### config.mk
export PLATFORM = ihp-sg13g2
export DESIGN_NAME = pipelined_barrel_shifter_flat
export DESIGN_NICKNAME = d
export VERILOG_FILES = /design/src/rtl/pipelined_barrel_shifter_if.sv /design/src/rtl/pipelined_barrel_shifter.sv /design/src/flat_wrapper.sv
export SDC_FILE = /design/constraint.sdc
export NUM_CORES = 1
export LEC_CHECK = 0
export ABC_AREA = 1
export BUFFER_PORTS_ARGS = -buffer_cell sg13g2_buf_1
export CAP_MARGIN = 0
export CELL_PAD_IN_SITES_DETAIL_PLACEMENT = 0
export CELL_PAD_IN_SITES_GLOBAL_PLACEMENT = 2
export CORE_MARGIN = 22
export CORE_UTILIZATION = 25
export DETAILED_ROUTE_END_ITERATION = 8
export GPL_TIMING_DRIVEN = 0
export PLACE_DENSITY_LB_ADDON = 0.05
export SLEW_MARGIN = 10
export SYNTH_ARGS = -nofsm -noshare
export SYNTH_HDL_FRONTEND = slang
export SYNTH_SLANG_ARGS = --single-unit
### constraint.sdc
create_clock -name clk -period 2.71 [get_ports clk]
set_clock_uncertainty 0.2 [all_clocks]
set_input_delay 0.1355 -clock clk [delete_from_list [all_inputs] [get_ports clk]]
set_output_delay 0.1355 -clock clk [all_outputs]
set_load 0.02 [all_outputs]
### src/rtl/pipelined_barrel_shifter_if.sv
// Valid/ready bus for the pipelined barrel shifter: operand side in, result side out.
interface pipelined_barrel_shifter_if #(
  parameter int unsigned WIDTH = 32,
  parameter int unsigned TAG_W = 4
);
  localparam int unsigned SHAMT_W = $clog2(WIDTH);

  logic               in_valid;
  logic               in_ready;
  logic [WIDTH-1:0]   in_data;
  logic [SHAMT_W-1:0] in_shamt;
  logic [2:0]         in_op;
  logic [TAG_W-1:0]   in_tag;
  logic               out_valid;
  logic               out_ready;
  logic [WIDTH-1:0]   out_data;
  logic [TAG_W-1:0]   out_tag;
  logic               out_zero;
  logic               out_err;

  modport slave (
    input  in_valid, in_data, in_shamt, in_op, in_tag, out_ready,
    output in_ready, out_valid, out_data, out_tag, out_zero, out_err
  );

  modport master (
    output in_valid, in_data, in_shamt, in_op, in_tag, out_ready,
    input  in_ready, out_valid, out_data, out_tag, out_zero, out_err
  );
endinterface

### src/rtl/pipelined_barrel_shifter.sv
// Log2-layered shift/rotate unit (SLL/SRL/SRA/ROL/ROR) with tag sideband and a
// single global advance enable; PIPE selects a register per layer or one output register.
module pipelined_barrel_shifter #(
  parameter int unsigned WIDTH = 32,
  parameter int unsigned PIPE  = 1,
  parameter int unsigned TAG_W = 4,
  localparam int unsigned SHAMT_W = $clog2(WIDTH)
) (
  input logic clk,
  input logic rst_n,
  pipelined_barrel_shifter_if.slave bus
);
  localparam int unsigned L = SHAMT_W;
  localparam logic [2:0] OP_SLL = 3'd0;
  localparam logic [2:0] OP_SRL = 3'd1;
  localparam logic [2:0] OP_SRA = 3'd2;
  localparam logic [2:0] OP_ROL = 3'd3;
  localparam logic [2:0] OP_ROR = 3'd4;

  // Illegal ops fall through to the default arm and pass the data untouched.
  function automatic logic [WIDTH-1:0] shift_layer(input logic [WIDTH-1:0] d,
                                                   input logic [2:0]       op,
                                                   input int unsigned      amt);
    case (op)
      OP_SLL:  return d << amt;
      OP_SRL:  return d >> amt;
      OP_SRA:  return $signed(d) >>> amt;
      OP_ROL:  return (d << amt) | (d >> (WIDTH - amt));
      OP_ROR:  return (d >> amt) | (d << (WIDTH - amt));
      default: return d;
    endcase
  endfunction

  logic               w_adv;
  logic [WIDTH-1:0]   w_fin_data;
  logic [2:0]         w_fin_op;
  logic [TAG_W-1:0]   w_fin_tag;
  logic               w_fin_valid;

  logic               r_out_valid;
  logic [WIDTH-1:0]   r_out_data;
  logic [TAG_W-1:0]   r_out_tag;
  logic               r_out_zero;
  logic               r_out_err;

  // Whole pipe moves or holds together; bubbles are not squeezed out.
  assign w_adv        = !r_out_valid || bus.out_ready;
  assign bus.in_ready = w_adv;

  if (PIPE != 0) begin : g_pipe
    logic [WIDTH-1:0]   r_mid_data  [L-1];
    logic [2:0]         r_mid_op    [L-1];
    logic [SHAMT_W-1:0] r_mid_shamt [L-1];
    logic [TAG_W-1:0]   r_mid_tag   [L-1];
    logic [L-2:0]       r_mid_valid;
    logic [WIDTH-1:0]   w_in  [L];
    logic [2:0]         w_op  [L];
    logic [SHAMT_W-1:0] w_sh  [L];
    logic [WIDTH-1:0]   w_res [L];

    always_comb begin
      w_in[0] = bus.in_data;
      w_op[0] = bus.in_op;
      w_sh[0] = bus.in_shamt;
      for (int k = 1; k < int'(L); k++) begin
        w_in[k] = r_mid_data[k-1];
        w_op[k] = r_mid_op[k-1];
        w_sh[k] = r_mid_shamt[k-1];
      end
      for (int k = 0; k < int'(L); k++) begin
        w_res[k] = w_sh[k][k] ? shift_layer(w_in[k], w_op[k], 32'd1 << k) : w_in[k];
      end
    end

    always_ff @(posedge clk or negedge rst_n) begin
      if (!rst_n) begin
        r_mid_valid <= '0;
        for (int k = 0; k < int'(L) - 1; k++) begin
          r_mid_data[k]  <= '0;
          r_mid_op[k]    <= '0;
          r_mid_shamt[k] <= '0;
          r_mid_tag[k]   <= '0;
        end
      end else if (w_adv) begin
        r_mid_valid  <= {r_mid_valid[L-3:0], bus.in_valid};
        r_mid_tag[0] <= bus.in_tag;
        for (int k = 1; k < int'(L) - 1; k++) begin
          r_mid_tag[k] <= r_mid_tag[k-1];
        end
        for (int k = 0; k < int'(L) - 1; k++) begin
          r_mid_data[k]  <= w_res[k];
          r_mid_op[k]    <= w_op[k];
          r_mid_shamt[k] <= w_sh[k];
        end
      end
    end

    assign w_fin_data  = w_res[L-1];
    assign w_fin_op    = w_op[L-1];
    assign w_fin_tag   = r_mid_tag[L-2];
    assign w_fin_valid = r_mid_valid[L-2];
  end else begin : g_comb
    always_comb begin
      w_fin_data = bus.in_data;
      for (int k = 0; k < int'(L); k++) begin
        if (bus.in_shamt[k]) begin
          w_fin_data = shift_layer(w_fin_data, bus.in_op, 32'd1 << k);
        end
      end
    end

    assign w_fin_op    = bus.in_op;
    assign w_fin_tag   = bus.in_tag;
    assign w_fin_valid = bus.in_valid;
  end

  always_ff @(posedge clk or negedge rst_n) begin
    if (!rst_n) begin
      r_out_valid <= 1'b0;
      r_out_data  <= '0;
      r_out_tag   <= '0;
      r_out_zero  <= 1'b0;
      r_out_err   <= 1'b0;
    end else if (w_adv) begin
      r_out_valid <= w_fin_valid;
      r_out_data  <= w_fin_data;
      r_out_tag   <= w_fin_tag;
      r_out_zero  <= (w_fin_data == '0);
      r_out_err   <= (w_fin_op > OP_ROR);
    end
  end

  assign bus.out_valid = r_out_valid;
  assign bus.out_data  = r_out_data;
  assign bus.out_tag   = r_out_tag;
  assign bus.out_zero  = r_out_zero;
  assign bus.out_err   = r_out_err;
endmodule

### src/flat_wrapper.sv
// flat-port wrapper written by rule: the top's interface ports become plain ports
module pipelined_barrel_shifter_flat 
#(
  parameter int unsigned WIDTH = 32,
  parameter int unsigned PIPE  = 1,
  parameter int unsigned TAG_W = 4,
  localparam int unsigned SHAMT_W = $clog2(WIDTH)
)
  (clk, rst_n, bus_in_valid, bus_in_data, bus_in_shamt, bus_in_op, bus_in_tag, bus_out_ready, bus_in_ready, bus_out_valid, bus_out_data, bus_out_tag, bus_out_zero, bus_out_err);
  pipelined_barrel_shifter_if #(.WIDTH(WIDTH), .TAG_W(TAG_W)) bus_i ();
  input logic clk;
  input logic rst_n;
  input wire logic [$bits(bus_i.in_valid)-1:0] bus_in_valid;
  input wire logic [$bits(bus_i.in_data)-1:0] bus_in_data;
  input wire logic [$bits(bus_i.in_shamt)-1:0] bus_in_shamt;
  input wire logic [$bits(bus_i.in_op)-1:0] bus_in_op;
  input wire logic [$bits(bus_i.in_tag)-1:0] bus_in_tag;
  input wire logic [$bits(bus_i.out_ready)-1:0] bus_out_ready;
  output wire logic [$bits(bus_i.in_ready)-1:0] bus_in_ready;
  output wire logic [$bits(bus_i.out_valid)-1:0] bus_out_valid;
  output wire logic [$bits(bus_i.out_data)-1:0] bus_out_data;
  output wire logic [$bits(bus_i.out_tag)-1:0] bus_out_tag;
  output wire logic [$bits(bus_i.out_zero)-1:0] bus_out_zero;
  output wire logic [$bits(bus_i.out_err)-1:0] bus_out_err;
  assign bus_i.in_valid = bus_in_valid;
  assign bus_i.in_data = bus_in_data;
  assign bus_i.in_shamt = bus_in_shamt;
  assign bus_i.in_op = bus_in_op;
  assign bus_i.in_tag = bus_in_tag;
  assign bus_i.out_ready = bus_out_ready;
  assign bus_in_ready = bus_i.in_ready;
  assign bus_out_valid = bus_i.out_valid;
  assign bus_out_data = bus_i.out_data;
  assign bus_out_tag = bus_i.out_tag;
  assign bus_out_zero = bus_i.out_zero;
  assign bus_out_err = bus_i.out_err;
  pipelined_barrel_shifter #(.WIDTH(WIDTH), .PIPE(PIPE), .TAG_W(TAG_W)) u_core (.clk(clk), .rst_n(rst_n), .bus(bus_i));
endmodule
==> results of run 1 <==
cells by family after synthesis:
kind of cell    synth area share
compound gates            0.2274
simple gates              0.1623
buf+inv                  0.08926
flops                     0.4982
mux                      0.02207
xor+xnor               0.0007063
metal layers:
| layer | track usage | vias up | share of wire |
|---|---|---|---|
| Metal1 | - | 5525 | - |
| Metal2 | 0.2024 | 5350 | 0.53 |
| Metal5 | 0 | - | 0.00026 |
| Metal3 | 0.1188 | 278 | 0.42 |
| Metal4 | 0.005701 | 4 | 0.050 |
where the power goes:
group          internal [mW]  switching (mW)
logic                   2.20            3.75
registers               6.18           0.785
clock network           1.83           0.975
state kept, by name (all words and copies together), names as in the netlist:
register and cells:
u_core.g_pipe.r_mid_data 128, u_core.bus.out_data 32, u_core.g_pipe.r_mid_tag 12, u_core.g_pipe.r_mid_shamt 10, u_core.g_pipe.r_mid_op 9, u_core.bus.out_tag 4, u_core.g_pipe.r_mid_valid 4, u_core.w_fin_tag 4
u_core.w_fin_op 3, u_core.bus.out_err 1, u_core.bus.out_valid 1, u_core.bus.out_zero 1
metrics by stage:
| step | cell area, sq um | TNS [ps] | instances | worst slack (ps) | power, mW |
|---|---|---|---|---|---|
| global placement | 21180 | -647590 | 1471 | -3248 | 12.53 |
| global route | 24760 | 0 | 1706 | 73.82 | 16.72 |
| finish | 24760 | 0 | 1706 | 275.8 | 15.72 |
| detailed placement | 22170 | 0 | 1607 | 480.6 | 12.86 |
| floorplan | 20560 | 0 | 1385 | 1416 | 10.32 |
| CTS | 24760 | 0 | 1706 | 212.7 | 15.85 |
worst max path at each step:
| stage | from | endpoint | slack (ps) |
|---|---|---|---|
| floorplan | u_core.w_fin_op[1] | u_core.bus.out_zero | 1420 |
| global placement | rst_n | u_core.bus.out_data[22] | -3250 |
| detailed placement | u_core.g_pipe.r_mid_shamt[4] | u_core.bus.out_zero | 480 |
| CTS | u_core.bus.out_valid | u_core.g_pipe.r_mid_data[127] | 210 |
| global route | u_core.bus.out_valid | u_core.g_pipe.r_mid_data[127] | 70 |
| finish | u_core.bus.out_valid | u_core.g_pipe.r_mid_data[127] | 280 |
placed cells by master, fill, tap and decap left out, types with 14 or more instances in the layout:
cell type and n:
buf_1 298, dfrbpq_1 209, a22oi_1 196, nand2_1 170, a21oi_1 156, inv_1 151
nor2_1 126, o21ai_1 101, nand2b_1 72, dlygate4sd3_1 64, buf_16 35, mux2_1 25
buf_2 19, nor2_2 18, nand2_2 14
worst max-delay path, stage by stage, from the launching register on:
cell	delay, ps
dfrbpq_1	170
nand2_1	50
buf_2	100
buf_1	150
inv_1	140
buf_2	140
buf_1	250
buf_1	250
buf_1	320
a22oi_1	130
dlygate4sd3_1	400
cell type report:
cell class                 count  area, sq um
multi-input combinational    913         8484
clock inverter                 1        5.443
buffer                       109        985.2
fill                        5608        56480
inverter                     154        849.1
timing repair buffer         286         2656
clock buffer                  34         1542
sequential                   209        10240
==> flow_metrics.py, run 1 <==
metrics = {
    "pwr": {
        "vdd_drop_max_v": 0.02967,
        "cellPowerDensity_nw_per_um2": 634.7,
        "total_leakage_power_nw": 3630,
    },
    "critical_path": {
        "reg2regPathDepth": 10,
        "critPathArrivalTime_ps": 2370,
        "critPathKind": "reg -> reg",
        "cp_max_fo": 8,
        "cp-start-kind": "flip-flop",
        "endpoint_kind": "flip-flop",
        "reg2reg_from": "u_core.bus.out_valid",
        "critPathRequiredTime_ps": 2650,
        "r2r_end": "u_core.g_pipe.r_mid_data[127]",
        "r2r_slack_ps": 280,
    },
    "logic_synthesis": {
        "avgSynthCellArea_sq_um": 14.84,
        "yosys.cell_count.top_type": "dfrbpq_1",
        "synth_ff_type": "dfrbpq_1",
        "synthTopCellsByArea": "dfrbpq_1 50%, a22oi_1 10%, a21oi_1 6.9%",
        "synthesis.nets": 1433,
        "synth-seq-cells": 209,
        "synth_top_area_frac": 0.4982,
        "yosys_warnings": 1,
        "syn_inst": 1385,
        "ys_seq_area_frac": 0.4982,
        "synth_top_cell_by_area": "dfrbpq_1",
        "synth.distinct_cells": 29,
        "synth_common_cells": "209 x dfrbpq_1, 196 x a22oi_1, 170 x nand2_1",
        "netlist_area_sq_um": 20560,
    },
    "finish": {
        "diodes": 0,
        "finalNetCount": 1753,
        "final_util": 0.3048,
        "drive_gt1_frac": 0.06682,
        "areaGrowthSynthToFinish_pct": 20.45,
    },
    "global_route": {
        "antenna_found_initial": 0,
        "grt_overflow": 0,
        "grt_pass1_vias": 11890,
        "grt_max_degree": 9,
        "track_usage": 0.07940,
        "grt_first_pass_wirelength_mm": 94.77,
    },
    "worst_hold_path": {
        "hp-class": "in -> reg",
        "holdPathEnd": "u_core.g_pipe.r_mid_data[117]",
        "min_from": "bus_in_data[21]",
        "hold_depth": 3,
    },
    "clock_network": {
        "cts_tree": "built",
        "clk_latency_ps": 260,
        "cts_htree_levels": 2,
        "cts_hold_buf": 64,
        "clockRootBuffer": "buf_16",
        "cts.sinks": 209,
        "postCtsResizedCells": 0,
        "cts_max_path_buffers": 3,
        "cts_buffers": 32,
        "cts_setup_buffers": 0,
        "clk_pin_slew_ps": 30,
    },
    "placed_design": {
        "io_buffers": 86,
        "dp_hpwl_mm": 55.39,
        "place.gp.congestion": 0.4917,
    },
    "sta": {
        "drv_slew": 0,
        "rsz0062_at_grt": "false",
        "drv_fanout": 0,
        "fmax_ghz": 0.4108,
        "min_period_over_period": 0.8982,
        "finalHoldViolCount": 0,
        "tightest_slew_ps": 401.1,
        "slew-limit-headroom": 0.8400,
        "setup_viol": 0,
        "min_period_ps": 2434,
        "holdWs_ps": 23.35,
    },
    "floorplanning": {
        "coreArea_sq_um": 81240,
        "die_y_um": 330.8,
        "die_w_um": 330.8,
        "taps": 0,
        "rows": 75,
        "start_util": 0.2530,
        "die-area_sq_um": 109400,
        "io_pins": 88,
    },
    "route": {
        "wl_mm": 66.55,
        "via_count": 11160,
        "drc": 0,
        "first_iter_violations": 661,
        "dr_wl_metal3_mm": 28.02,
        "metal4_length_mm": 3.314,
        "wl_per_cell_um": 39.01,
        "first_pass_iters": 4,
        "ant_nets": 0,
        "viasPerCell": 6.540,
        "wl_metal2_mm": 35.20,
    },
    "flow_run": {
        "max-cap-violations": 0,
    },
    "outcome": {
        "status": "finished clean",
    },
}
Note: power is estimated with default switching activity, not from simulation.
==> run 2, diff against run 1 <==
--- a/config.mk
+++ b/config.mk
@@ -14,6 +14,7 @@
 export CORE_UTILIZATION = 25
 export DETAILED_ROUTE_END_ITERATION = 8
 export GPL_TIMING_DRIVEN = 0
+export HOLD_SLACK_MARGIN = 0.1
 export PLACE_DENSITY_LB_ADDON = 0.05
 export SLEW_MARGIN = 10
 export SYNTH_ARGS = -nofsm -noshare
==> run 2 against run 1 <==
Wire length rose by 0.40%. First-iteration DRC count fell by 4.1%. Critical path depth did not move. Largest power group unchanged. Clock-buffer cell count did not move. Sequential share of layout area fell by 0.46 points. Critical path type unchanged. Cell count rose by 1.0%.
==> flow_metrics.py, run 2 (synthesis results as in run 1) <==
metrics = {
    "outcome": {
        "status": "finished clean",
    },
    "finish": {
        "largest_register_ffs": 128,
        "final_common_cell": "buf_1",
        "final_cell_mix": "298 x buf_1, 209 x dfrbpq_1, 196 x a22oi_1",
        "finalNetCount": 1770,
        "top_register": "u_core.g_pipe.r_mid_data",
        "drive_gt1_frac": 0.06616,
        "n_fill_cell": 5598,
        "fin_area_sq_um": 25040,
        "areaGrowthSynthToFinish_pct": 21.80,
        "diodes": 0,
    },
    "sta": {
        "holdWs_ps": 93.65,
        "fin_ws_ps": 305.6,
        "tightest_slew_ps": 386.9,
        "setup_viol": 0,
        "tns_ps": 0,
        "fmax_ghz": 0.4159,
        "drv_fanout": 0,
        "drv_slew": 0,
        "slew-limit-headroom": 0.8457,
        "min_period_ps": 2404,
        "rsz0062_at_grt": "false",
        "min_period_over_period": 0.8872,
        "finalHoldViolCount": 0,
    },
    "global_route": {
        "grt_max_degree": 9,
        "grt_first_pass_wirelength_mm": 95.11,
        "track_usage": 0.07962,
        "grt_pass1_vias": 11960,
        "grt_overflow": 0,
        "antenna_found_initial": 0,
    },
    "route": {
        "wl_per_cell_um": 38.78,
        "viasPerCell": 6.498,
        "ant_nets": 0,
        "via_count": 11200,
        "drc": 0,
        "first_pass_iters": 5,
        "wl_mm": 66.81,
        "first_iter_violations": 634,
    },
    "floorplanning": {
        "die_w_um": 330.8,
        "coreArea_sq_um": 81240,
        "rows": 75,
        "start_util": 0.2530,
        "taps": 0,
        "die-area_sq_um": 109400,
        "die_y_um": 330.8,
        "io_pins": 88,
    },
    "pwr": {
        "intPower_mw": 10.29,
        "clkPwrFrac": 0.178,
        "switchingPower_mw": 5.518,
        "swShare": 0.3489,
        "vdd_drop_max_v": 0.02957,
        "combinationalPowerShare": 0.383,
        "cellPowerDensity_nw_per_um2": 631.6,
        "total_leakage_power_nw": 3617,
        "power_frac_seq": 0.440,
    },
    "placed_design": {
        "place.gp.congestion": 0.4917,
        "dp_hpwl_mm": 55.39,
        "placed_area_sq_um": 22170,
        "io_buffers": 86,
        "pre_cts_slack_ps": 480.6,
    },
    "clock_network": {
        "postCtsResizedCells": 0,
        "cts_htree_levels": 2,
        "cts.sinks": 209,
        "clk_latency_ps": 260,
        "clk_pin_slew_ps": 30,
        "cts_max_path_buffers": 3,
        "cts_tree": "built",
        "cts_buffers": 32,
        "clockRootBuffer": "buf_16",
    },
    "critical_path": {
        "critPathArrivalTime_ps": 2340,
        "critPathKind": "reg -> reg",
        "endpoint_kind": "flip-flop",
        "cp-start-kind": "flip-flop",
        "cp_max_fo": 8,
        "r2r_slack_ps": 310,
        "critPathRequiredTime_ps": 2650,
    },
    "flow_run": {
        "max-cap-violations": 0,
    },
    "worst_hold_path": {
        "hp-class": "reg -> reg",
    },
}
-- run 2: cell count changes in the layout (fill, tap and decap cells not counted), sizes merged --
cell | previous run | this run
dlygate4sd3 | 64 | 81
-- run 2: worst paths after layout --
path,startpoint,to,cells after the start
max in group asynchronous,rst_n,u_core.g_pipe.r_mid_valid[3],5
max reg2reg,u_core.bus.out_valid,u_core.g_pipe.r_mid_data[96],10
min in group asynchronous,rst_n,u_core.g_pipe.r_mid_data[82],3
min reg2reg,u_core.g_pipe.r_mid_tag[12],u_core.g_pipe.r_mid_tag[8],2
max,u_core.bus.out_valid,u_core.g_pipe.r_mid_data[96],10
min,u_core.g_pipe.r_mid_tag[12],u_core.g_pipe.r_mid_tag[8],2
-- run 2: power groups by stage --
| stage | logic (mW) | registers (mW) | clock network (mW) |
|---|---|---|---|
| 2_1_floorplan | 3.53 | 6.79 | 0 |
| 3_3_place_gp | 5.42 | 7.11 | 0 |
| 3_5_place_dp | 5.85 | 7.02 | 0 |
| 4_1_cts | 6.11 | 6.99 | 2.85 |
| 5_1_grt | 6.75 | 7.11 | 2.97 |
| 6_report | 6.05 | 6.95 | 2.81 |
-- run 2: worst max-delay path: stages, from the launching register on --
cell and delay (ps):
dfrbpq_1 170, nand2_1 50, buf_2 100, buf_1 150, inv_1 140, buf_2 140, buf_1 240, buf_1 240
buf_1 310, a22oi_1 130, dlygate4sd3_1 400
-- run 2: timing repair --
action,4_1_cts,5_1_grt
setup buffers,0,0
endpoints found under the hold margin,56,0
hold buffers,81,0
-- run 2: layout make-up --
type | count | area (sq um) | area share
inverter | 154 | 849.1 | 0.03391
clock buffer | 34 | 1542 | 0.06159
clock inverter | 1 | 5.443 | 0.0002174
buffer | 109 | 985.2 | 0.03935
sequential | 209 | 10240 | 0.4089
timing repair buffer | 303 | 2934 | 0.1172
multi-input combinational | 913 | 8484 | 0.3388
-- run 2: metrics by stage --
stage	std cells	util	power, mW
after floorplan	1385	-	10.32
after global placement	1471	0.2607	12.53
after detailed placement	1607	0.2729	12.86
after CTS	1723	0.3082	15.95
after global routing	1723	0.3082	16.82
final	1723	0.3082	15.82
-- run 2: routing by layer --
layer,vias to the layer above,track usage,routed length [um]
Metal1,5558,-,-
Metal2,5390,0.2030,35310
Metal3,240,0.1191,28160
Metal4,8,0.005701,3313
Metal5,-,0,35
==> run 3, diff against run 2 <==
--- a/config.mk
+++ b/config.mk
@@ -5,7 +5,7 @@
 export SDC_FILE = /design/constraint.sdc
 export NUM_CORES = 1
 export LEC_CHECK = 0
-export ABC_AREA = 1
+export ABC_AREA = 0
 export BUFFER_PORTS_ARGS = -buffer_cell sg13g2_buf_1
 export CAP_MARGIN = 0
 export CELL_PAD_IN_SITES_DETAIL_PLACEMENT = 0
==> run 3 against run 2 <==
Worst hold slack gained 4.6 ps. Largest cell class unchanged. Die area grew 6.0%. Global-route usage grew 0.20 points. Non-clock buffer count grew 60.
==> flow_metrics.py, run 3 <==
metrics = {
    "logic_synthesis": {
        "syn_inst": 1458,
        "synth.distinct_cells": 29,
        "synth_mux_area_frac": 0.04044,
        "synth_common_cells": "209 x dfrbpq_1, 202 x a22oi_1, 180 x nand2_1",
        "synth-seq-cells": 209,
        "synth_xor_area_frac": 0.002641,
        "synthesis.nets": 1506,
        "ys_seq_area_frac": 0.4657,
        "avgSynthCellArea_sq_um": 15.09,
        "yosys.cell_count.top_type": "dfrbpq_1",
        "netlist_area_sq_um": 21990,
        "synth_comb_area_leader": "compound AO/OA/AOI/OAI gates",
        "synthSimpleGateAreaFrac": 0.1502,
        "yosys_warnings": 1,
        "synth_top_area_frac": 0.4657,
        "synthTopCellsByArea": "dfrbpq_1 47%, a22oi_1 10%, o21ai_1 6.9%",
        "synth-compound-area-share": 0.2659,
        "synth_top_cell_by_area": "dfrbpq_1",
        "synth_ff_type": "dfrbpq_1",
    },
    "clock_network": {
        "cts.sinks": 209,
        "cts_buffers": 32,
        "clk_pin_slew_ps": 30,
        "clk_latency_ps": 260,
        "cts_tree": "built",
        "cts_hold_buf": 71,
        "cts_htree_levels": 2,
        "postCtsResizedCells": 0,
        "cts_max_path_buffers": 3,
        "clockRootBuffer": "buf_16",
        "cts_setup_buffers": 0,
    },
    "placed_design": {
        "place.gp.congestion": 0.4971,
        "io_buffers": 84,
        "placed_area_sq_um": 23720,
        "dp_hpwl_mm": 58.62,
    },
    "route": {
        "ant_nets": 0,
        "wl_mm": 72.71,
        "via_count": 11830,
        "first_pass_iters": 5,
        "dr_wl_metal3_mm": 36.08,
        "first_iter_violations": 533,
        "dr.max_layer_used": "Metal4",
        "drc": 0,
        "wl_metal2_mm": 35.44,
        "wl_per_cell_um": 40.35,
        "viasPerCell": 6.563,
        "metal4_length_mm": 1.199,
    },
    "finish": {
        "largest_register_ffs": 128,
        "final_cell_mix": "361 x buf_1, 209 x dfrbpq_1, 202 x a22oi_1",
        "finalNetCount": 1849,
        "fin_area_sq_um": 26430,
        "final_common_cell": "buf_1",
        "drive_gt1_frac": 0.04440,
        "diodes": 0,
        "final_util": 0.3027,
        "areaGrowthSynthToFinish_pct": 20.16,
        "top_register": "u_core.g_pipe.r_mid_data",
    },
    "outcome": {
        "status": "finished clean",
    },
    "critical_path": {
        "endpoint_kind": "output pin",
        "cp_max_fo": 8,
        "critPathRequiredTime_ps": 2370,
        "reg2reg_from": "u_core.g_pipe.r_mid_shamt[4]",
        "crit_start": "u_core.bus.out_valid",
        "critPathArrivalTime_ps": 2010,
        "cp-start-kind": "flip-flop",
        "critPathKind": "reg -> out",
    },
    "floorplanning": {
        "die_w_um": 340.6,
        "rows": 78,
        "io_pins": 88,
        "taps": 0,
        "die_y_um": 340.6,
        "start_util": 0.2519,
        "coreArea_sq_um": 87320,
        "die-area_sq_um": 116000,
    },
    "worst_hold_path": {
        "min_from": "u_core.bus.out_data[18]",
        "hp-class": "reg -> reg",
    },
    "global_route": {
        "grt_first_pass_wirelength_mm": 105.1,
        "track_usage": 0.08165,
        "antenna_found_initial": 0,
        "grt_overflow": 0,
        "grt_pass1_vias": 12760,
        "grt_max_degree": 9,
    },
    "sta": {
        "rsz0062_at_grt": "false",
        "holdWs_ps": 98.21,
        "drv_slew": 0,
        "min_period_ps": 2342,
        "drv_fanout": 0,
        "finalHoldViolCount": 0,
        "min_period_over_period": 0.8641,
        "setup_viol": 0,
        "tightest_slew_ps": 454.5,
        "fmax_ghz": 0.4270,
        "slew-limit-headroom": 0.8187,
    },
    "pwr": {
        "total_leakage_power_nw": 3925,
        "cellPowerDensity_nw_per_um2": 600.7,
        "vdd_drop_max_v": 0.008311,
    },
    "flow_run": {
        "max-cap-violations": 0,
    },
}
==> run 3: changes by cell type in the layout (fill, tap and decap cells not counted), sizes merged, moves of 46 or more <==
cell / previous run / this run
buf: 365 / 435
nor2: 144 / 57
inv: 155 / 69
o21ai: 101 / 168
a21o: 1 / 61
a21oi: 166 / 119
nand2b: 72 / 26
==> run 3: worst max-delay path, stage by stage (launching register included) <==
cell,delay [ps]
dfrbpq_1,180
nor2b_1,80
buf_2,150
inv_1,200
buf_1,170
buf_1,260
buf_1,210
buf_1,290
buf_1,200
==> run 3: worst paths after layout <==
path,to,slack [ps],cells past startpoint
max in group asynchronous,u_core.g_pipe.r_mid_shamt[8],1170,5
min in group asynchronous,u_core.g_pipe.r_mid_data[57],210,2
setup / recovery,bus_in_ready,370,8
setup reg to reg,u_core.bus.out_zero,490,9
hold / removal,u_core.bus.out_data[18],100,2
hold reg to reg,u_core.bus.out_data[18],100,2
==> run 3: cells by family (layout without fill, tap and decap cells) <==
| family | Yosys count | count (layout) |
|---|---|---|
| AO/OA/AOI/OAI | 569 | 569 |
| XOR/XNOR | 4 | 4 |
| buffers and inverters | 231 | 575 |
| flip-flops | 209 | 209 |
| multiplexers | 49 | 49 |
| AND/OR/NAND/NOR | 396 | 396 |
==> run 3: metrics by stage <==
| step | total power [mW] | setup WS, ps | setup TNS [ps] | cells |
|---|---|---|---|---|
| 5_1_grt | 16.94 | 71.93 | 0 | 1802 |
| 6_report | 15.88 | 368.3 | 0 | 1802 |
| 2_1_floorplan | 10.34 | 1373 | 0 | 1458 |
| 3_3_place_gp | 12.77 | -3209 | -649900 | 1542 |
| 3_5_place_dp | 13.04 | 541.4 | 0 | 1696 |
| 4_1_cts | 16.00 | 218.3 | 0 | 1802 |
==> run 3: report_power, final <==
part           switching, mW  internal, mW  total [mW]
Combinational           3.84          2.32        6.16
Clock                  0.998          1.83        2.83
Sequential             0.852          6.04        6.89
Total                   5.69          10.2        15.9
==> run 3: cell type report <==
class | instances | area [sq um]
flip-flops and latches | 209 | 10240
plain buffers | 163 | 1283
inverters | 68 | 370.1
clock inverters | 1 | 5.443
fillers | 5954 | 60890
clock buffers | 34 | 1542
repair buffers | 309 | 2887
multi-input cells | 1018 | 10100
==> run 3: metal layers <==
metal   track usage  up-vias
Metal5            0        -
Metal1            -     6060
Metal2       0.1835     5587
Metal4            0        0
Metal3       0.1462      179
